===== src/rtl/div3_pkg.sv =====
// div3_pkg: state encoding and default word width for the divide-by-3 serializer.
package div3_pkg;

    typedef enum logic {
        IDLE  = 1'b0,
        SHIFT = 1'b1
    } state_t;

    localparam int DIV3_DEFAULT_WIDTH = 8;

endpackage


===== src/rtl/div3_serializer.sv =====
// div3_serializer: MSB-first word serializer feeding a divide-by-3 checker.
// Define DIV3_SER_HOLD_EN to add the downstream stall input hold_i.
module div3_serializer
    import div3_pkg::*;
#(
    parameter int WIDTH = DIV3_DEFAULT_WIDTH
) (
    input  logic             clk,
    input  logic             reset,
    input  logic [WIDTH-1:0] data_i,
    input  logic             valid_i,
`ifdef DIV3_SER_HOLD_EN
    input  logic             hold_i,
`endif
    output logic             ready_o,
    output logic             x_o,
    output logic             bit_valid_o,
    output logic             first_o,
    output logic             last_o,
    output logic             busy_o
);

    localparam int               CNT_W    = $clog2(WIDTH);
    localparam logic [CNT_W-1:0] CNT_LAST = CNT_W'(WIDTH - 1);
    localparam logic [CNT_W-1:0] CNT_ONE  = CNT_W'(1);

    state_t           state;
    logic [CNT_W-1:0] cnt;
    logic [WIDTH-1:0] shift_reg;
    logic             holding;
    logic             stall;
    logic             accept;

`ifdef DIV3_SER_HOLD_EN
    assign stall = hold_i;
`else
    assign stall = 1'b0;
`endif

    // A held word at its LSB has already presented that bit, so it must not take a new word.
    assign ready_o = (state == IDLE) || ((cnt == '0) && !holding);
    assign accept  = valid_i && ready_o;

    always_ff @(posedge clk) begin
        if (reset) begin
            state       <= IDLE;
            cnt         <= '0;
            shift_reg   <= '0;
            holding     <= 1'b0;
            x_o         <= 1'b0;
            bit_valid_o <= 1'b0;
            first_o     <= 1'b0;
            last_o      <= 1'b0;
            busy_o      <= 1'b0;
        end else if (accept) begin
            state       <= SHIFT;
            cnt         <= CNT_LAST;
            shift_reg   <= data_i;
            holding     <= 1'b0;
            x_o         <= data_i[WIDTH-1];
            bit_valid_o <= 1'b1;
            first_o     <= 1'b1;
            last_o      <= 1'b0;
            busy_o      <= 1'b1;
        end else if (state == SHIFT && stall) begin
            holding     <= 1'b1;
            x_o         <= 1'b0;
            bit_valid_o <= 1'b0;
            first_o     <= 1'b0;
            last_o      <= 1'b0;
            busy_o      <= 1'b1;
        end else if (state == SHIFT && cnt != '0) begin
            cnt         <= cnt - CNT_ONE;
            shift_reg   <= {shift_reg[WIDTH-2:0], 1'b0};
            holding     <= 1'b0;
            x_o         <= shift_reg[WIDTH-2];
            bit_valid_o <= 1'b1;
            first_o     <= 1'b0;
            last_o      <= (cnt == CNT_ONE);
            busy_o      <= 1'b1;
        end else begin
            state       <= IDLE;
            holding     <= 1'b0;
            x_o         <= 1'b0;
            bit_valid_o <= 1'b0;
            first_o     <= 1'b0;
            last_o      <= 1'b0;
            busy_o      <= 1'b0;
        end
    end

endmodule


===== config.mk =====
export PLATFORM = ihp-sg13g2
export DESIGN_NAME = div3_serializer
export DESIGN_NICKNAME = d
export VERILOG_FILES = /design/src/rtl/div3_pkg.sv /design/src/rtl/div3_serializer.sv
export SDC_FILE = /design/constraint.sdc
export NUM_CORES = 1
export LEC_CHECK = 0
export ABC_CLOCK_PERIOD_IN_PS = 970
export BUFFER_PORTS_ARGS = -buffer_cell sg13g2_buf_2
export CAP_MARGIN = 20
export CORE_AREA = 25 25 88 91
export DETAILED_ROUTE_END_ITERATION = 10
export DIE_AREA = 0 0 113 116
export PLACE_DENSITY_LB_ADDON = 0.12
export SYNTH_ARGS = -nofsm -noshare
export SYNTH_HDL_FRONTEND = slang
export SYNTH_SLANG_ARGS = --single-unit

===== constraint.sdc =====
create_clock -name clk -period 0.97 [get_ports clk]
set_input_delay 0.1455 -clock clk [delete_from_list [all_inputs] [get_ports clk]]
set_output_delay 0.1455 -clock clk [all_outputs]
set_load 0.005 [all_outputs]

Word level (Yosys, flattened, before mapping)
Index checks and enable logic that the tools add are counted.
{ "word_totals": {"elab_cells": 30, "input_bits": 11, "register_bits": 15, "out_inout_bits": 6} }
{ "classes": {"bitwise_logic": 2, "n_reduce_logical": 7, "eq_ne": 2, "addsub": 1, "muxes": 11} }
{ "op_table": {"columns": ["cell", "n"], "rows": [
  ["$mux W7", 2],
  ["$mux W1", 7],
  ["$mux W3", 2],
  ["$eq A3 B1 Y1 const B", 1],
  ["$logic_not A3 Y1", 1],
  ["$reduce_bool A3 Y1", 1],
  ["$reduce_or A3 Y1", 1],
  ["$sub A3 B1 Y3 const B", 1],
  ["$logic_and A1 B1 Y1", 2],
  ["$ne A2 B2 Y1 const B", 1],
  ["$not A1 Y1", 2],
  ["$reduce_bool A2 Y1", 1],
  ["$logic_or A1 B1 Y1", 1]
]} }

Logic depth before layout (Yosys ltp)
Gate-level depths: netlist of the first run.
{ "depth": {"depth_word": 4, "depth_mapped": 5, "ltp_nobuf": 3} }

Worst setup path after synthesis of the first run
No wires, ideal clock.
{ "synth_path": {"path_kind": "reg2reg", "from": "register cnt[1]", "to": "register shift_reg[2]", "setup_ps": 121, "setup_slack_ps": 120, "required_ps": 849, "period_less_slack_ps": 850, "arrival_ps": 729, "path_stages_with_launch": 6, "path_buffers": 2, "cell_sequence": "dfrbpq_1 or3_1 buf_4 buf_8 a221oi_1 nand2b_1"} }
{ "synth_between": {"elab_chain_cells": 4, "elab_cells_between_ends": 7, "classes_between": "1 x mux; 6 x reduce/logical"} }
{ "synth_rtl": {"columns": ["element", "line", "source"], "rows": [
  ["start, declared", "div3_serializer.sv:28", "logic [CNT_W-1:0] cnt;"],
  ["start signal, assigned", "div3_serializer.sv:73", "cnt <= cnt - CNT_ONE;"],
  ["$logic_not A3 Y1", "div3_serializer.sv:41", "assign ready_o = (state == IDLE) || ((cnt == '0) && !holding);"],
  ["$logic_or A1 B1 Y1", "div3_serializer.sv:41", null],
  ["$logic_and A1 B1 Y1", "div3_serializer.sv:42", "assign accept = valid_i && ready_o;"],
  ["$mux W7 / $reduce_bool A2 Y1 (equally long branches)", null, null],
  ["end signal, assigned", "div3_serializer.sv:58", "shift_reg <= data_i;"],
  ["end signal, assigned", "div3_serializer.sv:74", "shift_reg <= {shift_reg[WIDTH-2:0], 1'b0};"],
  ["end, declared", "div3_serializer.sv:29", "logic [WIDTH-1:0] shift_reg;"]
]} }
Parallel ways exist; a longest one is shown, timed or not.
A chain may end at the register's enable or synchronous reset.

Worst setup path in the final report of the first run
{ "layout_path": {"from": "register cnt[2]", "to": "register shift_reg[3]"} }
The elaborated chain is that of the path after synthesis.

==> flow_metrics.py, run 1 <==
metrics = {
    "finish": {
        "largest_reg_flops": 7,
        "nNetsFinal": 132,
        "syn_to_final_growth_pct": 22.9,
        "post-route-util": 0.429,
        "drive_gt1_frac": 0.208,
        "stdcell_area_sq_um": 1720,
        "diodes": 0,
    },
    "critical_path": {
        "critPathMaxFanout": 8,
        "critPathKind": "reg2reg",
        "setup.worst_path.start": "cnt[2]$_SDFFE_PP0P_",
        "start_kind": "flop",
        "critPathCaptureType": "flop",
        "r2r_start": "cnt[2]$_SDFFE_PP0P_",
        "worstPathRequired_ps": 1040,
        "crit_arrival_ps": 950,
    },
    "timing": {
        "drv_fanout": 0,
        "final_hold_viol_count": 0,
        "hold_ws_ps": 137,
        "skew_ps": 2.74,
        "final-setup-viol-count": 0,
        "finalCritPeriodShare": 0.911,
        "worstMarginPinSlew_ps": 169,
        "setup_tns_ps": 0,
        "setup_ws_ps": 86.6,
        "fmax_ghz": 1.13,
        "min_period_ps": 883,
        "rsz0062_at_grt": "false",
        "relSlewSlack": 0.933,
        "maxSlewViolCount": 0,
    },
    "power_and_ir_drop": {
        "ir_worst_vdd_v": 0.00304,
        "pwr_density_cell_nw_per_um2": 755,
        "leakagePower_uw": 0.147,
    },
    "clocking": {
        "tritoncts": "built",
        "clk_pin_slew_ps": 50,
        "cts_hold_buffers": 0,
        "clk_latency_ps": 180,
        "cts_root_buf": "buf_2",
        "htree_levels": 2,
        "cts_made_buffers": 5,
        "cts_num_sinks": 15,
        "clockBufferDepth": 2,
        "cts-resized-gates": 0,
    },
    "global_routing": {
        "grt_pass1_vias": 646,
        "grt.total_usage": 0.0293,
        "grt_max_degree": 9,
        "grt_pass1_wl_um": 3920,
        "antenna_found_initial": 0,
        "grt.overflow.total": 0,
    },
    "floorplan": {
        "taps": 0,
        "initial_utilization": 0.349,
        "num_rows": 17,
        "fp.dieArea_sq_um": 13100,
        "dieWidth_um": 113,
        "coreArea_sq_um": 4010,
        "die_h_um": 116,
        "io_pins": 17,
    },
    "flow_run": {
        "cap_violations": 0,
    },
    "route": {
        "drt_iter0_markers": 33,
        "drt-total-wl_um": 2520,
        "dr.pass1.iters": 5,
        "ant_nets": 0,
        "via_count": 641,
        "drc_errors": 0,
        "drt-vias-per-instance": 5.34,
        "post_drt_wl_per_cell_um": 21.0,
    },
    "synth": {
        "synthesis.area_sq_um": 1400,
        "postSynthAreaPerCell_sq_um": 17.7,
        "yosys_warnings": 1,
        "ys_seq_area_frac": 0.525,
        "ys_seq_elements": 15,
        "synthCells": 79,
        "synth_cell_types": 22,
    },
    "worst_hold_path": {
        "min_from": "reset",
        "hold_path.class": "in2reg",
    },
    "placement": {
        "dp_slack_ps": 74.3,
        "hpwl_um": 1910,
        "portBuffers": 16,
        "gp_congestion": 0.480,
        "place_area_sq_um": 1650,
    },
    "status": {
        "status": "finished, final reports clean",
    },
}
-- critical path, stage by stage, from the launching register on --
cell      delay (ps)
dfrbpq_1         200
or3_1            210
buf_8            110
a221oi_1         150
nand2b_1         100
-- cell usage after synthesis --
cell type | number | share of area
dfrbpq_1 | 15 | 0.52
nand2b_1 | 13 | 0.084
a221oi_1 | 8 | 0.083
nand2_1 | 7 | 0.036
nand4_1 | 6 | 0.047
buf_1 | 4 | 0.021
a21oi_1 | 3 | 0.019
and3_1 | 3 | 0.027
inv_1 | 3 | 0.012
buf_4 | 2 | 0.021
mux2_1 | 2 | 0.026
nor2_1 | 2 | 0.010
nor3_1 | 2 | 0.013
buf_2 | 1 | 0.0065
buf_8 | 1 | 0.017
nand2_2 | 1 | 0.0078
nor2b_1 | 1 | 0.0065
nor4_1 | 1 | 0.0078
o21ai_1 | 1 | 0.0065
or3_1 | 1 | 0.0091
tiehi | 1 | 0.0052
xor2_1 | 1 | 0.010
-- through the flow --
stage	total power, uW	std cells
6_report	1300	120
5_1_grt	1370	120
4_1_cts	1320	119
3_5_place_dp	1060	112
3_3_place_gp	1060	112
2_1_floorplan	1010	93
-- cell families (layout without fill, tap and decap cells) --
family | count (synthesis) | in the layout | synth area share
other cells | 1 | 15 | 0.00518
mux | 2 | 2 | 0.0259
simple gates | 37 | 37 | 0.249
buf+inv | 11 | 38 | 0.0764
compound gates | 12 | 12 | 0.109
xor+xnor | 1 | 1 | 0.0104
flops | 15 | 15 | 0.525
-- final timing paths --
path                                    end  slack, ps  cells after the start
setup / recovery  shift_reg[3]$_SDFFE_PP0P_         90                      4
hold / removal            busy_o$_SDFF_PP0_        140                      2
setup reg to reg  shift_reg[3]$_SDFFE_PP0P_         90                      4
hold reg to reg           last_o$_SDFF_PP0_        300                      1
-- report_power, final --
part	internal, uW	total, uW	switching (uW)
registers	883	898	15.0
clock network	105	246	141
logic	77.5	156	78.3
-- cells in the final DEF (no fill, tap or decap), drive strengths merged --
cell	n
dfrbpq	15
inv	4
and3	3
nand4	6
mux2	2
xor2	1
nand2	8
buf	34
o21ai	1
nand2b	13
nor4	1
or3	1
tiehi	15
a21oi	3
nor3	2
a221oi	8
nor2b	1
nor2	2
-- layer usage --
metal / up-vias / routed length (um) / GRT usage
Metal1: 357 / - / -
Metal2: 270 / 1400 / 0.0731
Metal5: - / 0 / 0
Metal4: 0 / 71 / 0
Metal3: 14 / 1050 / 0.0465
-- final cells by class --
| cell class | count | area (sq um) |
|---|---|---|
| clock buffers | 5 | 45.4 |
| clock inverters | 1 | 5.44 |
| fillers | 260 | 2290 |
| inverters | 3 | 16.3 |
| multi-input cells | 52 | 552 |
| flip-flops and latches | 15 | 735 |
| tie cells | 15 | 109 |
| repair buffers | 29 | 259 |
-- what timing repair did --
item / CTS / global route
endpoints found under the setup margin: 1 / 2
setup buffers: 1 / 1
pin swaps: 1 / 1
Note: power is estimated with default switching activity, not from simulation.
==> inputs of run 2 (changes only) <==
Settings changed: PLACE_DENSITY set to 0.66, PLACE_DENSITY_LB_ADDON 0.12 to not set.
==> run 2 against run 1 <==
Compared with the run above: cell count did not move; first-iteration DRC count rose by 9.1%; clock skew is 1.2 ps higher; critical endpoint is now shift_reg[2]$_SDFFE_PP0P_.
==> flow_metrics.py, run 2 (synthesized netlist as in run 1, its figures left out) <==
metrics = {
    "timing": {
        "final-setup-viol-count": 0,
        "worstMarginPinSlew_ps": 151,
        "fmax_ghz": 1.10,
        "min_period_ps": 912,
        "hold_ws_ps": 143,
        "setup_ws_ps": 57.8,
        "skew_ps": 3.93,
        "relSlewSlack": 0.940,
        "maxSlewViolCount": 0,
        "finalCritPeriodShare": 0.940,
        "setup_tns_ps": 0,
        "final_hold_viol_count": 0,
        "drv_fanout": 0,
    },
    "finish": {
        "mostFrequentLayoutCells": "23 x buf_2, 15 x tiehi, 13 x nand2b_1, 13 x dfrbpq_1, 10 x buf_1",
        "multi_input_area_sq_um": 552,
        "fillers": 262,
        "post-route-util": 0.428,
        "final_common_cell": "buf_2",
        "nNetsFinal": 132,
        "syn_to_final_growth_pct": 22.5,
        "diodes": 0,
        "largest_reg_flops": 7,
        "regArea_sq_um": 738,
        "drive_gt1_frac": 0.225,
    },
    "global_routing": {
        "grt.total_usage": 0.0281,
        "grt_max_degree": 9,
        "grt_pass1_vias": 638,
        "grt.overflow.total": 0,
        "antenna_found_initial": 0,
        "grt_pass1_wl_um": 3870,
    },
    "route": {
        "via_count": 639,
        "drt-total-wl_um": 2470,
        "drt_iter0_markers": 36,
        "drt-vias-per-instance": 5.33,
        "ant_nets": 0,
        "post_drt_wl_per_cell_um": 20.6,
        "drc_errors": 0,
        "dr.pass1.iters": 4,
    },
    "critical_path": {
        "slowest_stage": "dfrbpq_1",
        "critPathKind": "reg2reg",
        "critPathTopFamily": "simple AND/OR/NAND/NOR gates",
        "max_stage_delay_ps": 190,
        "path_buf_inv": 2,
        "crit_chain": "or3_1 > buf_2 > buf_4 > a221oi_1 > nand2b_1",
        "start_kind": "flop",
        "crit_arrival_ps": 970,
        "ff2ff_setup_slack_ps": 60,
        "worstPathRequired_ps": 1030,
        "critPathCaptureType": "flop",
        "critPathMaxFanout": 8,
    },
    "clocking": {
        "htree_levels": 2,
        "tritoncts": "built",
        "cts_made_buffers": 5,
        "clockBufferDepth": 2,
        "cts_hold_buffers": 0,
        "clk_latency_ps": 180,
        "cts_num_sinks": 15,
        "clk_pin_slew_ps": 50,
        "cts_root_buf": "buf_2",
    },
    "power_and_ir_drop": {
        "ir_worst_vdd_v": 0.00378,
        "p_total_uw": 1280,
        "leakagePower_uw": 0.149,
        "pwr_density_cell_nw_per_um2": 748,
    },
    "floorplan": {
        "fp.dieArea_sq_um": 13100,
        "initial_utilization": 0.349,
        "coreArea_sq_um": 4010,
        "dieWidth_um": 113,
        "die_h_um": 116,
        "io_pins": 17,
        "taps": 0,
        "num_rows": 17,
    },
    "flow_run": {
        "cap_violations": 0,
    },
    "placement": {
        "gp_congestion": 0.456,
        "hpwl_um": 2010,
        "dp_slack_ps": 48.0,
        "portBuffers": 16,
    },
    "status": {
        "status": "finished, final reports clean",
    },
    "worst_hold_path": {
        "hold_path.class": "in2reg",
    },
}
==> run 2: area by class of cell <==
type | instances | share of cell area
flip-flops and latches | 15 | 0.430
multi-input cells | 52 | 0.321
repair buffers | 29 | 0.146
tie cells | 15 | 0.0634
clock buffers | 5 | 0.0264
inverters | 3 | 0.00951
clock inverters | 1 | 0.00317
==> run 2: worst paths after layout <==
path	from	cells past startpoint	endpoint
worst max-delay path	cnt[0]$_SDFFE_PP0P_	5	shift_reg[2]$_SDFFE_PP0P_
worst min-delay path	reset	2	busy_o$_SDFF_PP0_
worst min register to register	cnt[2]$_SDFFE_PP0P_	1	last_o$_SDFF_PP0_
worst max register to register	cnt[0]$_SDFFE_PP0P_	5	shift_reg[2]$_SDFFE_PP0P_
==> run 2: what timing repair did <==
item                       CTS  global route
setup endpoints to repair    1             5
pin swaps                    1             2
setup buffers                2             0
resized for setup            0             3
hold endpoints to repair     0             0
==> run 2: worst reg2reg max path, delay by kind of cell (launching register included) <==
kind | cells | stage delay (ps)
and+or+nand+nor | 2 | 270
DFF | 1 | 190
buffers and inverters | 2 | 190
AOI/OAI and AO/OA | 1 | 150
==> run 2: layer usage <==
metal   global-route usage  up-vias  routed length [um]
Metal5                   0        -                   0
Metal4                   0        0                  26
Metal3              0.0428        7                 933
Metal2              0.0724      276                1510
Metal1                   -      356                   -
==> run 2: stage by stage <==
stage | instances | area, sq um
floorplan | 93 | 1500
global placement | 112 | 1640
detailed placement | 112 | 1640
CTS | 120 | 1710
global route | 120 | 1720
finish | 120 | 1720
==> run 2: where the power goes <==
group,switching [uW],internal (uW),total [uW]
combinational,78.3,73.0,151
clock,125,105,230
sequential,16.0,887,903
total,220,1060,1280
==> inputs of run 3 (changes only) <==
--- a/config.mk
+++ b/config.mk
@@ -11,2 +11,3 @@
 export CORE_AREA = 25 25 88 91
+export CTS_BUF_LIST = sg13g2_buf_16
 export DETAILED_ROUTE_END_ITERATION = 10
==> constraint.sdc (replaced) <==
create_clock -name clk -period 0.97 [get_ports clk]
set_input_delay 0.0485 -clock clk [delete_from_list [all_inputs] [get_ports clk]]
set_output_delay 0.0485 -clock clk [all_outputs]
set_load 0.005 [all_outputs]
==> run 3 against run 2 <==
Compared with the run above: combinational power down 7%; core utilization increased by 3.7 points; die area stayed put; critical path type unchanged; critical endpoint unchanged.
==> flow_metrics.py, run 3 (synthesized netlist as in run 1, its figures left out) <==
metrics = {
    "global_routing": {
        "antenna_found_initial": 0,
        "grt_max_degree": 9,
        "grt_pass1_vias": 600,
        "grt.total_usage": 0.0283,
        "grt_pass1_wl_um": 3890,
        "grt.overflow.total": 0,
    },
    "clocking": {
        "clk_latency_ps": 130,
        "clk_pin_slew_ps": 20,
        "cts-resized-gates": 0,
        "cts_setup_buffers": 0,
        "cts_hold_buffers": 0,
        "tritoncts": "built",
        "clockBufferDepth": 2,
        "cts_made_buffers": 5,
        "cts_root_buf": "buf_16",
        "htree_levels": 2,
        "cts_num_sinks": 15,
    },
    "route": {
        "ant_nets": 0,
        "drt-total-wl_um": 2460,
        "via_count": 616,
        "drt-vias-per-instance": 5.26,
        "drc_errors": 0,
        "drt_iter0_markers": 29,
        "post_drt_wl_per_cell_um": 21.1,
        "dr.pass1.iters": 4,
    },
    "timing": {
        "setup_tns_ps": 0,
        "finalCritPeriodShare": 0.902,
        "skew_ps": 1.13,
        "final-setup-viol-count": 0,
        "maxSlewViolCount": 0,
        "fmax_ghz": 1.14,
        "rsz0062_at_grt": "false",
        "relSlewSlack": 0.934,
        "drv_fanout": 0,
        "min_period_ps": 875,
        "worstMarginPinSlew_ps": 167,
        "final_hold_viol_count": 0,
    },
    "critical_path": {
        "r2r_start": "cnt[2]$_SDFFE_PP0P_",
        "setup.worst_path.start": "cnt[2]$_SDFFE_PP0P_",
        "critPathCaptureType": "flop",
        "critPathKind": "reg2reg",
        "critPathMaxFanout": 8,
        "worstPathRequired_ps": 980,
        "start_kind": "flop",
        "crit_arrival_ps": 890,
    },
    "flow_run": {
        "cap_violations": 0,
    },
    "power_and_ir_drop": {
        "sequentialPowerShare": 0.448,
        "pwr_density_cell_nw_per_um2": 1080,
        "p_switching_uw": 316,
        "power_frac_clock": 0.483,
        "ir_worst_vdd_v": 0.00611,
        "combPwrFrac": 0.069,
        "p_total_uw": 2020,
        "p_int_uw": 1710,
        "leakagePower_uw": 0.143,
        "swShare": 0.156,
    },
    "floorplan": {
        "die_h_um": 116,
        "coreArea_sq_um": 4010,
        "fp.dieArea_sq_um": 13100,
        "io_pins": 17,
        "dieWidth_um": 113,
        "taps": 0,
        "num_rows": 17,
        "initial_utilization": 0.349,
    },
    "finish": {
        "layoutNonFillerInstCount": 117,
        "diodes": 0,
        "nNetsFinal": 129,
        "final_common_cell": "buf_2",
        "post-route-util": 0.465,
        "drive_gt1_frac": 0.197,
        "syn_to_final_growth_pct": 33.0,
        "mostFrequentLayoutCells": "17 x buf_2, 15 x dfrbpq_1, 15 x tiehi",
        "largest_reg_flops": 7,
    },
    "placement": {
        "gp_congestion": 0.456,
        "portBuffers": 16,
        "placed_cells": 111,
        "hpwl_um": 1910,
    },
    "worst_hold_path": {
        "hold_path.class": "in2reg",
        "min_from": "reset",
    },
    "status": {
        "status": "finished, final reports clean",
    },
}
==> run 3: per-stage QoR <==
stage	setup WS (ps)	hold slack, ps	area [sq um]
3_3_place_gp	126	223	1630
3_5_place_dp	98.7	232	1630
2_1_floorplan	120	173	1500
6_report	94.7	92.4	1860
4_1_cts	92.2	92.0	1860
5_1_grt	8.52	104	1860
==> run 3: final timing paths <==
kind | endpoint | slack [ps] | cells past startpoint
max reg2reg | shift_reg[2]$_SDFFE_PP0P_ | 90 | 4
max | shift_reg[2]$_SDFFE_PP0P_ | 90 | 4
min | busy_o$_SDFF_PP0_ | 90 | 2
min reg2reg | last_o$_SDFF_PP0_ | 280 | 1
==> run 3: layer usage <==
| layer | routed length (um) | global-route usage | part of all wire | vias to the layer above |
|---|---|---|---|---|
| Metal5 | 0 | 0 | 0 | - |
| Metal4 | 31 | 0 | 0.013 | 0 |
| Metal3 | 911 | 0.0361 | 0.37 | 9 |
| Metal2 | 1520 | 0.0816 | 0.62 | 255 |
| Metal1 | - | - | - | 352 |
==> run 3: area by class of cell <==
type | count | area [sq um]
multi-input cells | 52 | 552
inverters | 3 | 16.3
tie cells | 15 | 109
clock inverters | 1 | 5.44
flip-flops and latches | 15 | 735
fillers | 253 | 2150
repair buffers | 26 | 220
clock buffers | 5 | 227
==> run 3: power by group through the flow <==
stage,Combinational (uW),Sequential [uW],Clock [uW]
after floorplan,105,909,0
after global placement,137,910,0
after detailed placement,141,911,0
after CTS,141,906,991
after global routing,158,909,1020
final,140,905,977
==> run 3: critical path, stage by stage (launching register included) <==
cell,delay [ps]
dfrbpq_1,190
or3_1,190
buf_2,120
a221oi_1,160
nand2b_1,100
